==> config.mk <==
export PLATFORM = asap7
export DESIGN_NAME = universal_ff_bank
export DESIGN_NICKNAME = d
export VERILOG_FILES = /design/src/rtl/universal_ff_bank.sv
export SDC_FILE = /design/constraint.sdc
export NUM_CORES = 1
export LEC_CHECK = 0
export BUFFER_PORTS_ARGS = -buffer_cell BUFx2_ASAP7_75t_R
export CORE_MARGIN = 1
export CORE_UTILIZATION = 52
export CORNER = WC
export DETAILED_ROUTE_END_ITERATION = 7
export PLACE_DENSITY = 0.86
export SETUP_SLACK_MARGIN = 40.0
export SYNTH_ARGS = -nofsm -noshare
export SYNTH_HDL_FRONTEND = slang
export SYNTH_SLANG_ARGS = --single-unit
export TNS_END_PERCENT = 10
==> constraint.sdc <==
# times in ps, capacitances in fF
create_clock -name clk -period 450 [get_ports clk]
set_input_delay 22.5 -clock clk [delete_from_list [all_inputs] [get_ports clk]]
set_output_delay 22.5 -clock clk [all_outputs]
set_load 0.5 [all_outputs]
==> src/rtl/universal_ff_bank.sv <==
// Per-bit universal flip-flop bank (SR/JK/D/T by runtime mode) with an SR-forbidden hold-and-flag path.
// Latency one cycle from sampled inputs to all outputs. No backpressure; en=0 freezes q and err_cnt.
module universal_ff_bank #(
  parameter int                 WIDTH     = 8,
  parameter logic [WIDTH-1:0]   RESET_VAL = {WIDTH{1'b0}},
  parameter int                 ERR_CNT_W = 8
) (
  input  logic                 clk,
  input  logic                 rst_n,
  input  logic                 en,
  input  logic [1:0]           mode,
  input  logic [WIDTH-1:0]     a,
  input  logic [WIDTH-1:0]     b,
  output logic [WIDTH-1:0]     q,
  output logic [WIDTH-1:0]     qbar,
  output logic                 illegal,
  output logic [WIDTH-1:0]     illegal_bits,
  output logic [ERR_CNT_W-1:0] err_cnt
);

  localparam logic [1:0] MODE_SR = 2'b00;
  localparam logic [1:0] MODE_JK = 2'b01;
  localparam logic [1:0] MODE_D  = 2'b10;
  localparam logic [1:0] MODE_T  = 2'b11;
  localparam logic [ERR_CNT_W-1:0] CNT_MAX = {ERR_CNT_W{1'b1}};

  logic [WIDTH-1:0]     q_q, q_d;
  logic [WIDTH-1:0]     ill_bits_q, ill_bits_d;
  logic                 ill_q, ill_d;
  logic [ERR_CNT_W-1:0] cnt_q, cnt_d;

  always_comb begin
    q_d        = q_q;
    ill_bits_d = '0;
    if (en) begin
      case (mode)
        // S=R=1 holds because (a ^ b) is 0 there, keeping q_q.
        MODE_SR: begin
          q_d        = (a & ~b) | (q_q & ~(a ^ b));
          ill_bits_d = a & b;
        end
        MODE_JK: q_d = (a & ~q_q) | (~b & q_q);
        MODE_D:  q_d = a;
        MODE_T:  q_d = q_q ^ a;
        default: q_d = q_q;
      endcase
    end
    ill_d = |ill_bits_d;
    cnt_d = cnt_q;
    if (ill_d && (cnt_q != CNT_MAX)) begin
      cnt_d = cnt_q + 1'b1;
    end
  end

  always_ff @(posedge clk) begin
    if (!rst_n) begin
      q_q        <= RESET_VAL;
      ill_bits_q <= '0;
      ill_q      <= 1'b0;
      cnt_q      <= '0;
    end else begin
      q_q        <= q_d;
      ill_bits_q <= ill_bits_d;
      ill_q      <= ill_d;
      cnt_q      <= cnt_d;
    end
  end

  assign q            = q_q;
  assign qbar         = ~q_q;
  assign illegal      = ill_q;
  assign illegal_bits = ill_bits_q;
  assign err_cnt      = cnt_q;

endmodule
# Word-level counts from Yosys, hierarchy flattened
# Index checks and enable logic that the tools add are counted.
# totals
reg_bits	25
wordCells	27
output_inout_bits	33
in_bits	21
# classes
bitwise	12
reduce_logical	3
eq_ne	4
mux	3
n_addsub	1
# op_table
cell	count
bitwise AND 8 bit	5
case mux 8 bit (4 select lines)	1
inverter 8 bit	3
two-way mux 8 bit	2
OR 8 bit	2
XOR 8 bit	2
adder 8 x 1 -> 8 bit (second input constant)	1
!= test 8 bit (second input constant)	1
OR reduction 8 bit	1
== test 2 bit (second input constant)	2
== test 2 x 1 -> 1 bit (second input constant)	1
logical NOT 2 bit	1
logical AND 1 bit	1

# Depth between registers and ports, before layout
# Gate-level depths: netlist of run 1.
# logic_depth
depth_word	5
ltp_mapped	7
mapped_depth_nobuf	4

# Worst setup path before layout of run 1
# No wires, ideal clock.
# synth_timing
path_type	register -> register
start	register cnt_q[3] (netlist: err_cnt[3])
end	register cnt_q[1] (netlist: err_cnt[1])
setup_ps	8.5
path_buffers	2
period_less_slack_ps	369.8
arrival_ps	361.3
required_ps	441.5
setup_slack_ps	80.2
path_stages_with_launch	7
cell_sequence	DFFHQNx1 -> OR5x1 -> BUFx2 -> OA21x2 -> AO31x2 -> OA211x2 -> BUFx2
# synth_between
elab_chain_cells	2
# synth_lines
element	line_no	rtl
from (decl)	30	logic [ERR_CNT_W-1:0] cnt_q, cnt_d;
from (signal assigned)	65	cnt_q <= cnt_d;
!= test 8 bit	50	if (ill_d && (cnt_q != CNT_MAX)) begin
logical AND 1 bit	50	
# Every way passes these cells.
# A chain may end at the register's enable or synchronous reset.

# Worst setup path after layout of run 1
# layout_timing
start	register cnt_q[3] (netlist: err_cnt[3])
end	register cnt_q[3] (netlist: err_cnt[3])
# layout_between
elab_chain_cells	2
# layout_lines
element
branches (longest 2 deep; another with adder 8 x 1 -> 8 bit)
# Several ways; the timed one is not identified.

==> results.sh, run 1 <==
export IMPL_p_leak_nw=358.1
export IMPL_end_kind="flip-flop"
export IMPL_crit_chain="OR5x1 -> OR2x2 -> OA211x2 -> AOI211x1"
export IMPL_required_ps=507
export IMPL_synth_fp_nets=207
export IMPL_rows=24
export IMPL_core_area_sq_um=42.69
export IMPL_post_route_period_util_pct=85.16
export IMPL_drtPass1Iterations=4
export IMPL_clock_fmax_mhz=2609
export IMPL_start_kind="flip-flop"
export IMPL_wl_m2_um=172
export IMPL_setup_ws_ps=66.76
export IMPL_async_flop_share_pct=0
export IMPL_rrSetupSlack_ps=67
export IMPL_slowest_stage="DFFHQNx1"
export IMPL_synth_area_sq_um=23.01
export IMPL_grt_overflow_total=0
export IMPL_cts_repair_resized=0
export IMPL_synth_compound_area_share_pct=37.33
export IMPL_grt_pass1_wl_um=824
export IMPL_io_buffers=53
export IMPL_slew_headroom_pct=60.49
export IMPL_synthTopCellsByArea="DFFHQNx1 32%, OA21x2 9.8%, OA211x2 7.1%"
export IMPL_io_pins=54
export IMPL_die_h_um=8.651
export IMPL_fin_skew_ps=6.931
export IMPL_mostFrequentLayoutCells="87 x BUFx2, 29 x INVx1, 25 x DFFHQNx1"
export IMPL_ant_nets=0
export IMPL_multiInputGateArea_sq_um=13.49
export IMPL_yosysTopAreaCell="DFFHQNx1"
export IMPL_die_x_um=8.651
export IMPL_r2r_end="err_cnt[3]"
export IMPL_drc_errors=0
export IMPL_period_minus_slack_ps=383.2
export IMPL_slowest_delay_ps=112
export IMPL_grtUsageTotal_pct=8.321
export IMPL_regArea_sq_um=7.290
export IMPL_yosysSeqAreaShare_pct=31.69
export IMPL_synth_comb_area_leader="compound AO/OA/AOI/OAI gates"
export IMPL_p_total_mw=0.1057
export IMPL_startpoint="err_cnt[3]"
export IMPL_tightest_slew_ps=126.4
export IMPL_vdd_drop_max_v=0.001093
export IMPL_cts_tree="built"
export IMPL_r2r_start="err_cnt[3]"
export IMPL_yosysUniqueCellTypes=29
export IMPL_hold_class="input pin to flip-flop"
export IMPL_crit_arrival_ps=440
export IMPL_routed_wl_um=490
export IMPL_drive_above_1_share_pct=53.23
export IMPL_yosys_area_top_type_share_pct=31.69
export IMPL_routed_via_density=6.289
export IMPL_gp_congestion=0.5096
export IMPL_start_util_pct=53.89
export IMPL_hold_violations=0
export IMPL_clockBufferDepth=2
export IMPL_path_clk_slew_ps=65
export IMPL_wl_m4_um=47
export IMPL_drt_wirelength_per_cell_um=1.576
export IMPL_cp_endpoint="err_cnt[3]"
export IMPL_fin_area_sq_um=29.85
export IMPL_yosys_area_share_xor_xnor_pct=0
export IMPL_vias=1956
export IMPL_synth_fa_ha_area_share_pct=0
export IMPL_dieArea_sq_um=74.84
export IMPL_status="complete, no violations"
export IMPL_dp_hpwl_um=361.7
export IMPL_wl_m3_um=243
export IMPL_power_per_cell_area_nw_per_um2=3542
export IMPL_finish_net_count=285
export IMPL_grt_setup_unrepaired="no"
export IMPL_numCtsBuffers=3
export IMPL_worstRegToRegCells=4
export IMPL_setup_tns_ps=0
export IMPL_clk_latency_ps=73
export IMPL_final_util_pct=69.91
export IMPL_h_tree_depth=1
export IMPL_syn_avg_cell_area_sq_um=0.1237
export IMPL_syn_instance_count=186
export IMPL_antenna_cells=0
export IMPL_cts_sinks=25
export IMPL_setup_viol=0
export IMPL_drv_slew=0
export IMPL_holdBufCountCts=29
export IMPL_synth_ff_type="DFFHQNx1"
export IMPL_post_cts_setup_buffer_count=0
export IMPL_place_ws_ps=75.57
export IMPL_fillers=227
export IMPL_synth_seq_cells=25
export IMPL_critical_path_max_fanout=6
export IMPL_maxCapViolations=0
export IMPL_crit_type="flip-flop to flip-flop"
export IMPL_final_common_cell="BUFx2"
export IMPL_area_delta_synth_final_pct=29.72
export IMPL_grt_pass1_vias=1927
export IMPL_root_buffer="BUFx2"
export IMPL_grt_max_degree=22
export IMPL_yosys_area_share_simple_pct=21.29
export IMPL_yosys_warnings=1
export IMPL_drt_initial_drc_count=39
export IMPL_place_area_sq_um=27.44
logic make-up after synthesis:
logic type / after synthesis
flip-flops: 25
AND/OR/NAND/NOR: 53
AO/OA/AOI/OAI: 68
buffers and inverters: 40
critical path, delay by kind of cell, from the launching register on:
family             cells  cell delay (ps)
AOI/OAI and AO/OA      2               83
and+or+nand+nor        2              171
DFF                    1              112
layer usage:
layer | global-route usage, % | part of all wire [%] | vias to the layer above
M7 | 0 | 0 | -
M6 | 0 | 0 | 0
M5 | 3.877 | 5.5 | 0
M4 | 2.722 | 9.6 | 29
M3 | 17.11 | 50 | 104
M2 | 16.66 | 35 | 1016
M1 | - | - | 807
where the power goes:
part	leakage [nW]	internal [mW]	switching, mW
Sequential	65.4	0.0535	0.00243
Clock	3.77	0.00708	0.0151
Combinational	289	0.0149	0.0124
Total	358	0.0755	0.0299
cells in the mapped netlist (all sizes together), types with 2 or more instances:
| library cell | count |
|---|---|
| OA21 | 22 |
| AO31 | 3 |
| NOR3 | 2 |
| NAND2 | 16 |
| AND3 | 13 |
| OAI21 | 11 |
| OR4 | 2 |
| INV | 30 |
| OA211 | 14 |
| DFFHQN | 25 |
| NOR2 | 4 |
| AO22 | 4 |
| AOI211 | 5 |
| OR3 | 4 |
| AND4 | 3 |
| BUF | 10 |
| AO21 | 3 |
| AO222 | 2 |
| OR2 | 7 |
sequential cells by signal, summed over array words and instances, names as in the netlist:
name / cells
q: 8
illegal: 1
illegal_bits: 8
err_cnt: 8
metrics by stage:
stage	hold slack, ps	instances
2_1_floorplan	25.36	186
3_3_place_gp	58.37	278
3_5_place_dp	58.46	278
4_1_cts	0.4075	311
5_1_grt	2.486	311
6_report	1.562	311
area by class of cell:
cell class,count,share of cell area [%]
clock buffers,4,0.9770
inverters,30,4.446
multi-input cells,121,45.19
flip-flops and latches,25,24.43
well taps,48,4.690
repair buffers,83,20.27
worst min-delay path by stage:
stage	slack (ps)	from	cells after the start	endpoint
6_report	2	a[5]	3	illegal_bits[5]
5_1_grt	2	a[5]	3	illegal_bits[5]
4_1_cts	0.4	a[5]	3	illegal_bits[5]
3_5_place_dp	58	b[6]	2	illegal_bits[6]
3_3_place_gp	58	b[6]	2	illegal_bits[6]
2_1_floorplan	25	b[0]	1	illegal_bits[0]
Note: power is estimated with default switching activity, not from simulation.
==> inputs of run 2 (changes only) <==
==> constraint.sdc (replaced) <==
# times in ps, capacitances in fF
create_clock -name clk -period 450 [get_ports clk]
set_input_delay 45 -clock clk [delete_from_list [all_inputs] [get_ports clk]]
set_output_delay 45 -clock clk [all_outputs]
set_load 0.5 [all_outputs]
==> run 2 against run 1 <==
Compared with the run above:
- clock skew is 0.31 ps higher
- fmax rose by 0.48%
- non-clock buffer count is 12 lower
- first-iteration DRC count down 26%
- sequential cell count unchanged
- clock power about the same
- clock-buffer cell count unchanged
- global-route usage is 0.38 points lower
- combinational power decreased by 6%
- hold slack improved by 16 ps
- critical endpoint is now err_cnt[5]
==> results.sh, run 2 (same netlist as run 1, synthesis figures left out) <==
export IMPL_crit_type="flip-flop to flip-flop"
export IMPL_r2r_end="err_cnt[5]"
export IMPL_clock_fmax_mhz=2622
export IMPL_grt_max_degree=22
export IMPL_grt_pass1_vias=1847
export IMPL_slew_headroom_pct=59.87
export IMPL_numCtsBuffers=3
export IMPL_drt_initial_drc_count=29
export IMPL_dp_cells=279
export IMPL_area_delta_synth_final_pct=25.92
export IMPL_setup_viol=0
export IMPL_cts_sinks=25
export IMPL_fin_skew_ps=7.239
export IMPL_crit_arrival_ps=440
export IMPL_grt_overflow_total=0
export IMPL_drive_above_1_share_pct=51.00
export IMPL_clk_latency_ps=74
export IMPL_worstHoldStart="rst_n"
export IMPL_cts_tree="built"
export IMPL_r2r_start="err_cnt[3]"
export IMPL_vias=1960
export IMPL_post_route_period_util_pct=84.76
export IMPL_setup_tns_ps=0
export IMPL_min_to="err_cnt[0]"
export IMPL_rrSetupSlack_ps=69
export IMPL_start_kind="flip-flop"
export IMPL_critical_path_max_fanout=6
export IMPL_mostFrequentLayoutCells="75 x BUFx2, 29 x INVx1, 25 x DFFHQNx1"
export IMPL_ant_nets=0
export IMPL_hold_ws_ps=17.39
export IMPL_fillers=245
export IMPL_power_per_cell_area_nw_per_um2=3591
export IMPL_status="complete, no violations"
export IMPL_internal_power_mw=0.07443
export IMPL_worstRegToRegCells=4
export IMPL_root_buffer="BUFx2"
export IMPL_place_ws_ps=75.65
export IMPL_io_buffers=53
export IMPL_core_area_sq_um=42.69
export IMPL_drt_wirelength_per_cell_um=1.572
export IMPL_p_leak_nw=346.8
export IMPL_grtUsageTotal_pct=7.936
export IMPL_dieArea_sq_um=74.84
export IMPL_hold_violations=0
export IMPL_io_pins=54
export IMPL_power_frac_comb_pct=25.0
export IMPL_gp_congestion=0.5052
export IMPL_die_h_um=8.651
export IMPL_vdd_drop_max_v=0.001226
export IMPL_required_ps=509
export IMPL_sequentialPowerShare_pct=53.8
export IMPL_grt_setup_unrepaired="no"
export IMPL_switchingPower_mw=0.02925
export IMPL_grt_pass1_wl_um=780
export IMPL_die_x_um=8.651
export IMPL_path_clk_slew_ps=64
export IMPL_rows=24
export IMPL_hold_depth=2
export IMPL_tightest_slew_ps=128.4
export IMPL_final_cells=299
export IMPL_end_kind="flip-flop"
export IMPL_clkPwrFrac_pct=21.2
export IMPL_clockBufferDepth=2
export IMPL_finish_net_count=273
export IMPL_routed_via_density=6.555
export IMPL_h_tree_depth=1
export IMPL_setup_ws_ps=68.58
export IMPL_drc_errors=0
export IMPL_final_common_cell="BUFx2"
export IMPL_drv_slew=0
export IMPL_period_minus_slack_ps=381.4
export IMPL_start_util_pct=53.89
export IMPL_maxCapViolations=0
export IMPL_drtPass1Iterations=3
export IMPL_hold_class="input pin to flip-flop"
export IMPL_dp_hpwl_um=356.4
export IMPL_switching_share_pct=28.12
export IMPL_antenna_cells=0
export IMPL_routed_wl_um=470
[run 2: cell types whose count changed in the layout (fill, tap and decap cells not counted), sizes merged]
cell  delta
BUF     -12
[run 2: worst max-delay path by stage]
stage                    start    endpoint  slack, ps  depth (start not counted)
CTS                 err_cnt[3]  err_cnt[5]         70                          4
global route        err_cnt[3]  err_cnt[5]         60                          4
finish              err_cnt[3]  err_cnt[5]         69                          4
global placement    err_cnt[3]  err_cnt[5]         80                          4
floorplan           err_cnt[3]  err_cnt[1]         80                          6
detailed placement  err_cnt[3]  err_cnt[5]         76                          4
[run 2: area by class of cell]
| type | instances | area (sq um) | share of cell area, % |
|---|---|---|---|
| well taps | 48 | 1.400 | 4.831 |
| multi-input cells | 121 | 13.49 | 46.55 |
| clock buffers | 4 | 0.2916 | 1.007 |
| inverters | 30 | 1.327 | 4.580 |
| repair buffers | 71 | 5.176 | 17.87 |
| flip-flops and latches | 25 | 7.290 | 25.16 |
[run 2: critical path, cell delays in order (launching register included)]
cell and delay, ps:
DFFHQNx1 111, OR5x1 109, OR2x2 61, OA211x2 62
AOI211x1 22
[run 2: what timing repair did]
action | 4_1_cts | 5_1_grt
setup buffers | 0 | 0
hold buffers | 16 | 0
gates resized for setup | 0 | 0
hold endpoints to repair | 8 | 0
[run 2: through the flow]
step | instance area [sq um] | power, mW | util [%]
4_1_cts | 28.97 | 0.1043 | 67.86
3_5_place_dp | 27.51 | 0.08306 | 64.45
6_report | 28.97 | 0.1040 | 67.86
5_1_grt | 28.97 | 0.1074 | 67.86
2_1_floorplan | 23.01 | 0.07444 | -
3_3_place_gp | 27.51 | 0.08296 | 64.45
[run 2: power by group through the flow]
stage / combinational, mW / sequential [mW] / clock [mW]
floorplan: 0.0166 / 0.0578 / 0
global placement: 0.0249 / 0.0581 / 0
detailed placement: 0.0249 / 0.0581 / 0
CTS: 0.0261 / 0.0559 / 0.0222
global route: 0.0273 / 0.0562 / 0.0239
finish: 0.0260 / 0.0559 / 0.0220
[run 2: routing by layer]
| layer | global-route usage (%) | vias to the layer above | wire (um) |
|---|---|---|---|
| M7 | 0 | - | 0 |
| M6 | 0 | 0 | 0 |
| M5 | 4.048 | 0 | 28 |
| M4 | 2.940 | 30 | 53 |
| M3 | 15.18 | 121 | 215 |
| M2 | 16.65 | 1026 | 173 |
| M1 | - | 783 | - |
==> inputs of run 3 (changes only) <==
clock period = 365 ps   (was 450 ps; I/O delays follow)
==> run 3 against run 2 <==
Compared with the run above:
- clock skew increased by 1.3 ps
- non-clock buffer count increased by 14
- fmax increased by 13%
- critical path type unchanged
- critical endpoint is now err_cnt[1]
==> results.sh, run 3 (same netlist as run 1, synthesis figures left out) <==
export IMPL_status="complete, no violations"
export IMPL_p_leak_nw=373.0
export IMPL_p_total_mw=0.1367
export IMPL_maxCapViolations=0
export IMPL_path_clk_slew_ps=68
export IMPL_ant_nets=0
export IMPL_tightest_slew_ps=121.7
export IMPL_grtUsageTotal_pct=8.268
export IMPL_gp_congestion=0.5202
export IMPL_hold_violations=0
export IMPL_finish_net_count=287
export IMPL_drt_initial_drc_count=24
export IMPL_drc_errors=0
export IMPL_start_kind="flip-flop"
export IMPL_drt_wirelength_per_cell_um=1.575
export IMPL_core_area_sq_um=42.69
export IMPL_setup_ws_ps=27.38
export IMPL_io_buffers=53
export IMPL_crit_type="flip-flop to flip-flop"
export IMPL_antenna_cells=0
export IMPL_clk_latency_ps=75
export IMPL_period_minus_slack_ps=337.6
export IMPL_slew_headroom_pct=61.98
export IMPL_routed_wl_um=493
export IMPL_required_ps=446
export IMPL_drtPass1Iterations=3
export IMPL_grt_overflow_total=0
export IMPL_critical_path_max_fanout=4
export IMPL_fin_skew_ps=8.492
export IMPL_grt_pass1_vias=1927
export IMPL_cts_sinks=25
export IMPL_fillers=237
export IMPL_die_x_um=8.651
export IMPL_clockBufferDepth=2
export IMPL_post_route_period_util_pct=92.50
export IMPL_place_ws_ps=20.85
export IMPL_cts_tree="built"
export IMPL_crit_arrival_ps=419
export IMPL_mostFrequentLayoutCells="86 x BUFx2, 29 x INVx1, 25 x DFFHQNx1"
export IMPL_grt_setup_unrepaired="yes"
export IMPL_routed_via_density=6.489
export IMPL_area_delta_synth_final_pct=31.31
export IMPL_regArea_sq_um=7.290
export IMPL_numCtsBuffers=3
export IMPL_power_per_cell_area_nw_per_um2=4526
export IMPL_h_tree_depth=1
export IMPL_io_pins=54
export IMPL_setup_tns_ps=0
export IMPL_root_buffer="BUFx2"
export IMPL_multiInputGateArea_sq_um=13.54
export IMPL_drv_slew=0
export IMPL_hold_ws_ps=7.019
export IMPL_vias=2031
export IMPL_die_h_um=8.651
export IMPL_rows=24
export IMPL_end_kind="flip-flop"
export IMPL_grt_max_degree=16
export IMPL_clock_fmax_mhz=2962
export IMPL_final_common_cell="BUFx2"
export IMPL_dieArea_sq_um=74.84
export IMPL_setup_viol=0
export IMPL_dp_hpwl_um=378.4
export IMPL_vdd_drop_max_v=0.001388
export IMPL_hold_class="input pin to flip-flop"
export IMPL_drive_above_1_share_pct=53.96
export IMPL_grt_pass1_wl_um=816
export IMPL_start_util_pct=53.89
[run 3: changes by cell type in the layout (fill, tap and decap cells not counted), sizes merged]
cell / previous run / this run
BUF: 75 / 89
[run 3: routing by layer]
metal | wire length (um) | global-route usage [%] | vias to the layer above
M1 | - | - | 811
M2 | 178 | 17.05 | 1058
M3 | 241 | 16.53 | 131
M7 | 0 | 0 | -
M5 | 24 | 3.421 | 0
M6 | 0 | 0 | 0
M4 | 48 | 3.212 | 31
[run 3: path summary, 6_finish.rpt]
path                endpoint  slack, ps        from  cells past startpoint
max               err_cnt[1]         27  err_cnt[4]                      5
max reg2reg       err_cnt[1]         27  err_cnt[4]                      5
min reg2reg             q[1]        101        q[1]                      1
min          illegal_bits[6]          7        a[6]                      3
[run 3: where the power goes]
part           internal, mW  switching (mW)
combinational        0.0176          0.0151
clock                0.0157          0.0192
sequential           0.0659         0.00284
total                0.0992          0.0372
[run 3: stage by stage]
step           area, sq um  util [%]  instances
6_report             30.21     70.77        313
5_1_grt              30.21     70.77        313
4_1_cts              30.14     70.59        312
3_5_place_dp         28.17     65.98        288
3_3_place_gp         28.17     65.98        288
2_1_floorplan        23.04         -        186
[run 3: cell type report]
| class | count | share of cell area [%] |
|---|---|---|
| Multi-Input combinational cell | 121 | 44.84 |
| Sequential cell | 25 | 24.13 |
| Timing Repair Buffer | 85 | 20.61 |
| Tap cell | 48 | 4.633 |
| Inverter | 30 | 4.392 |
| Clock buffer | 4 | 1.400 |
[run 3: worst max-delay path, cell delays in order, from the launching register on]
cell	delay (ps)
DFFHQNx1	93
OR5x1	91
BUFx3	37
OA21x2	42
AO31x2	31
OA211x2	51
[run 3: repair_timing]
action / CTS / global route
pin swaps: 4 / 1
endpoints found under the hold margin: 8 / 0
setup buffers: 4 / 1
gates resized for setup: 2 / 0
hold buffers: 16 / 0
endpoints found under the setup margin: 5 / 8
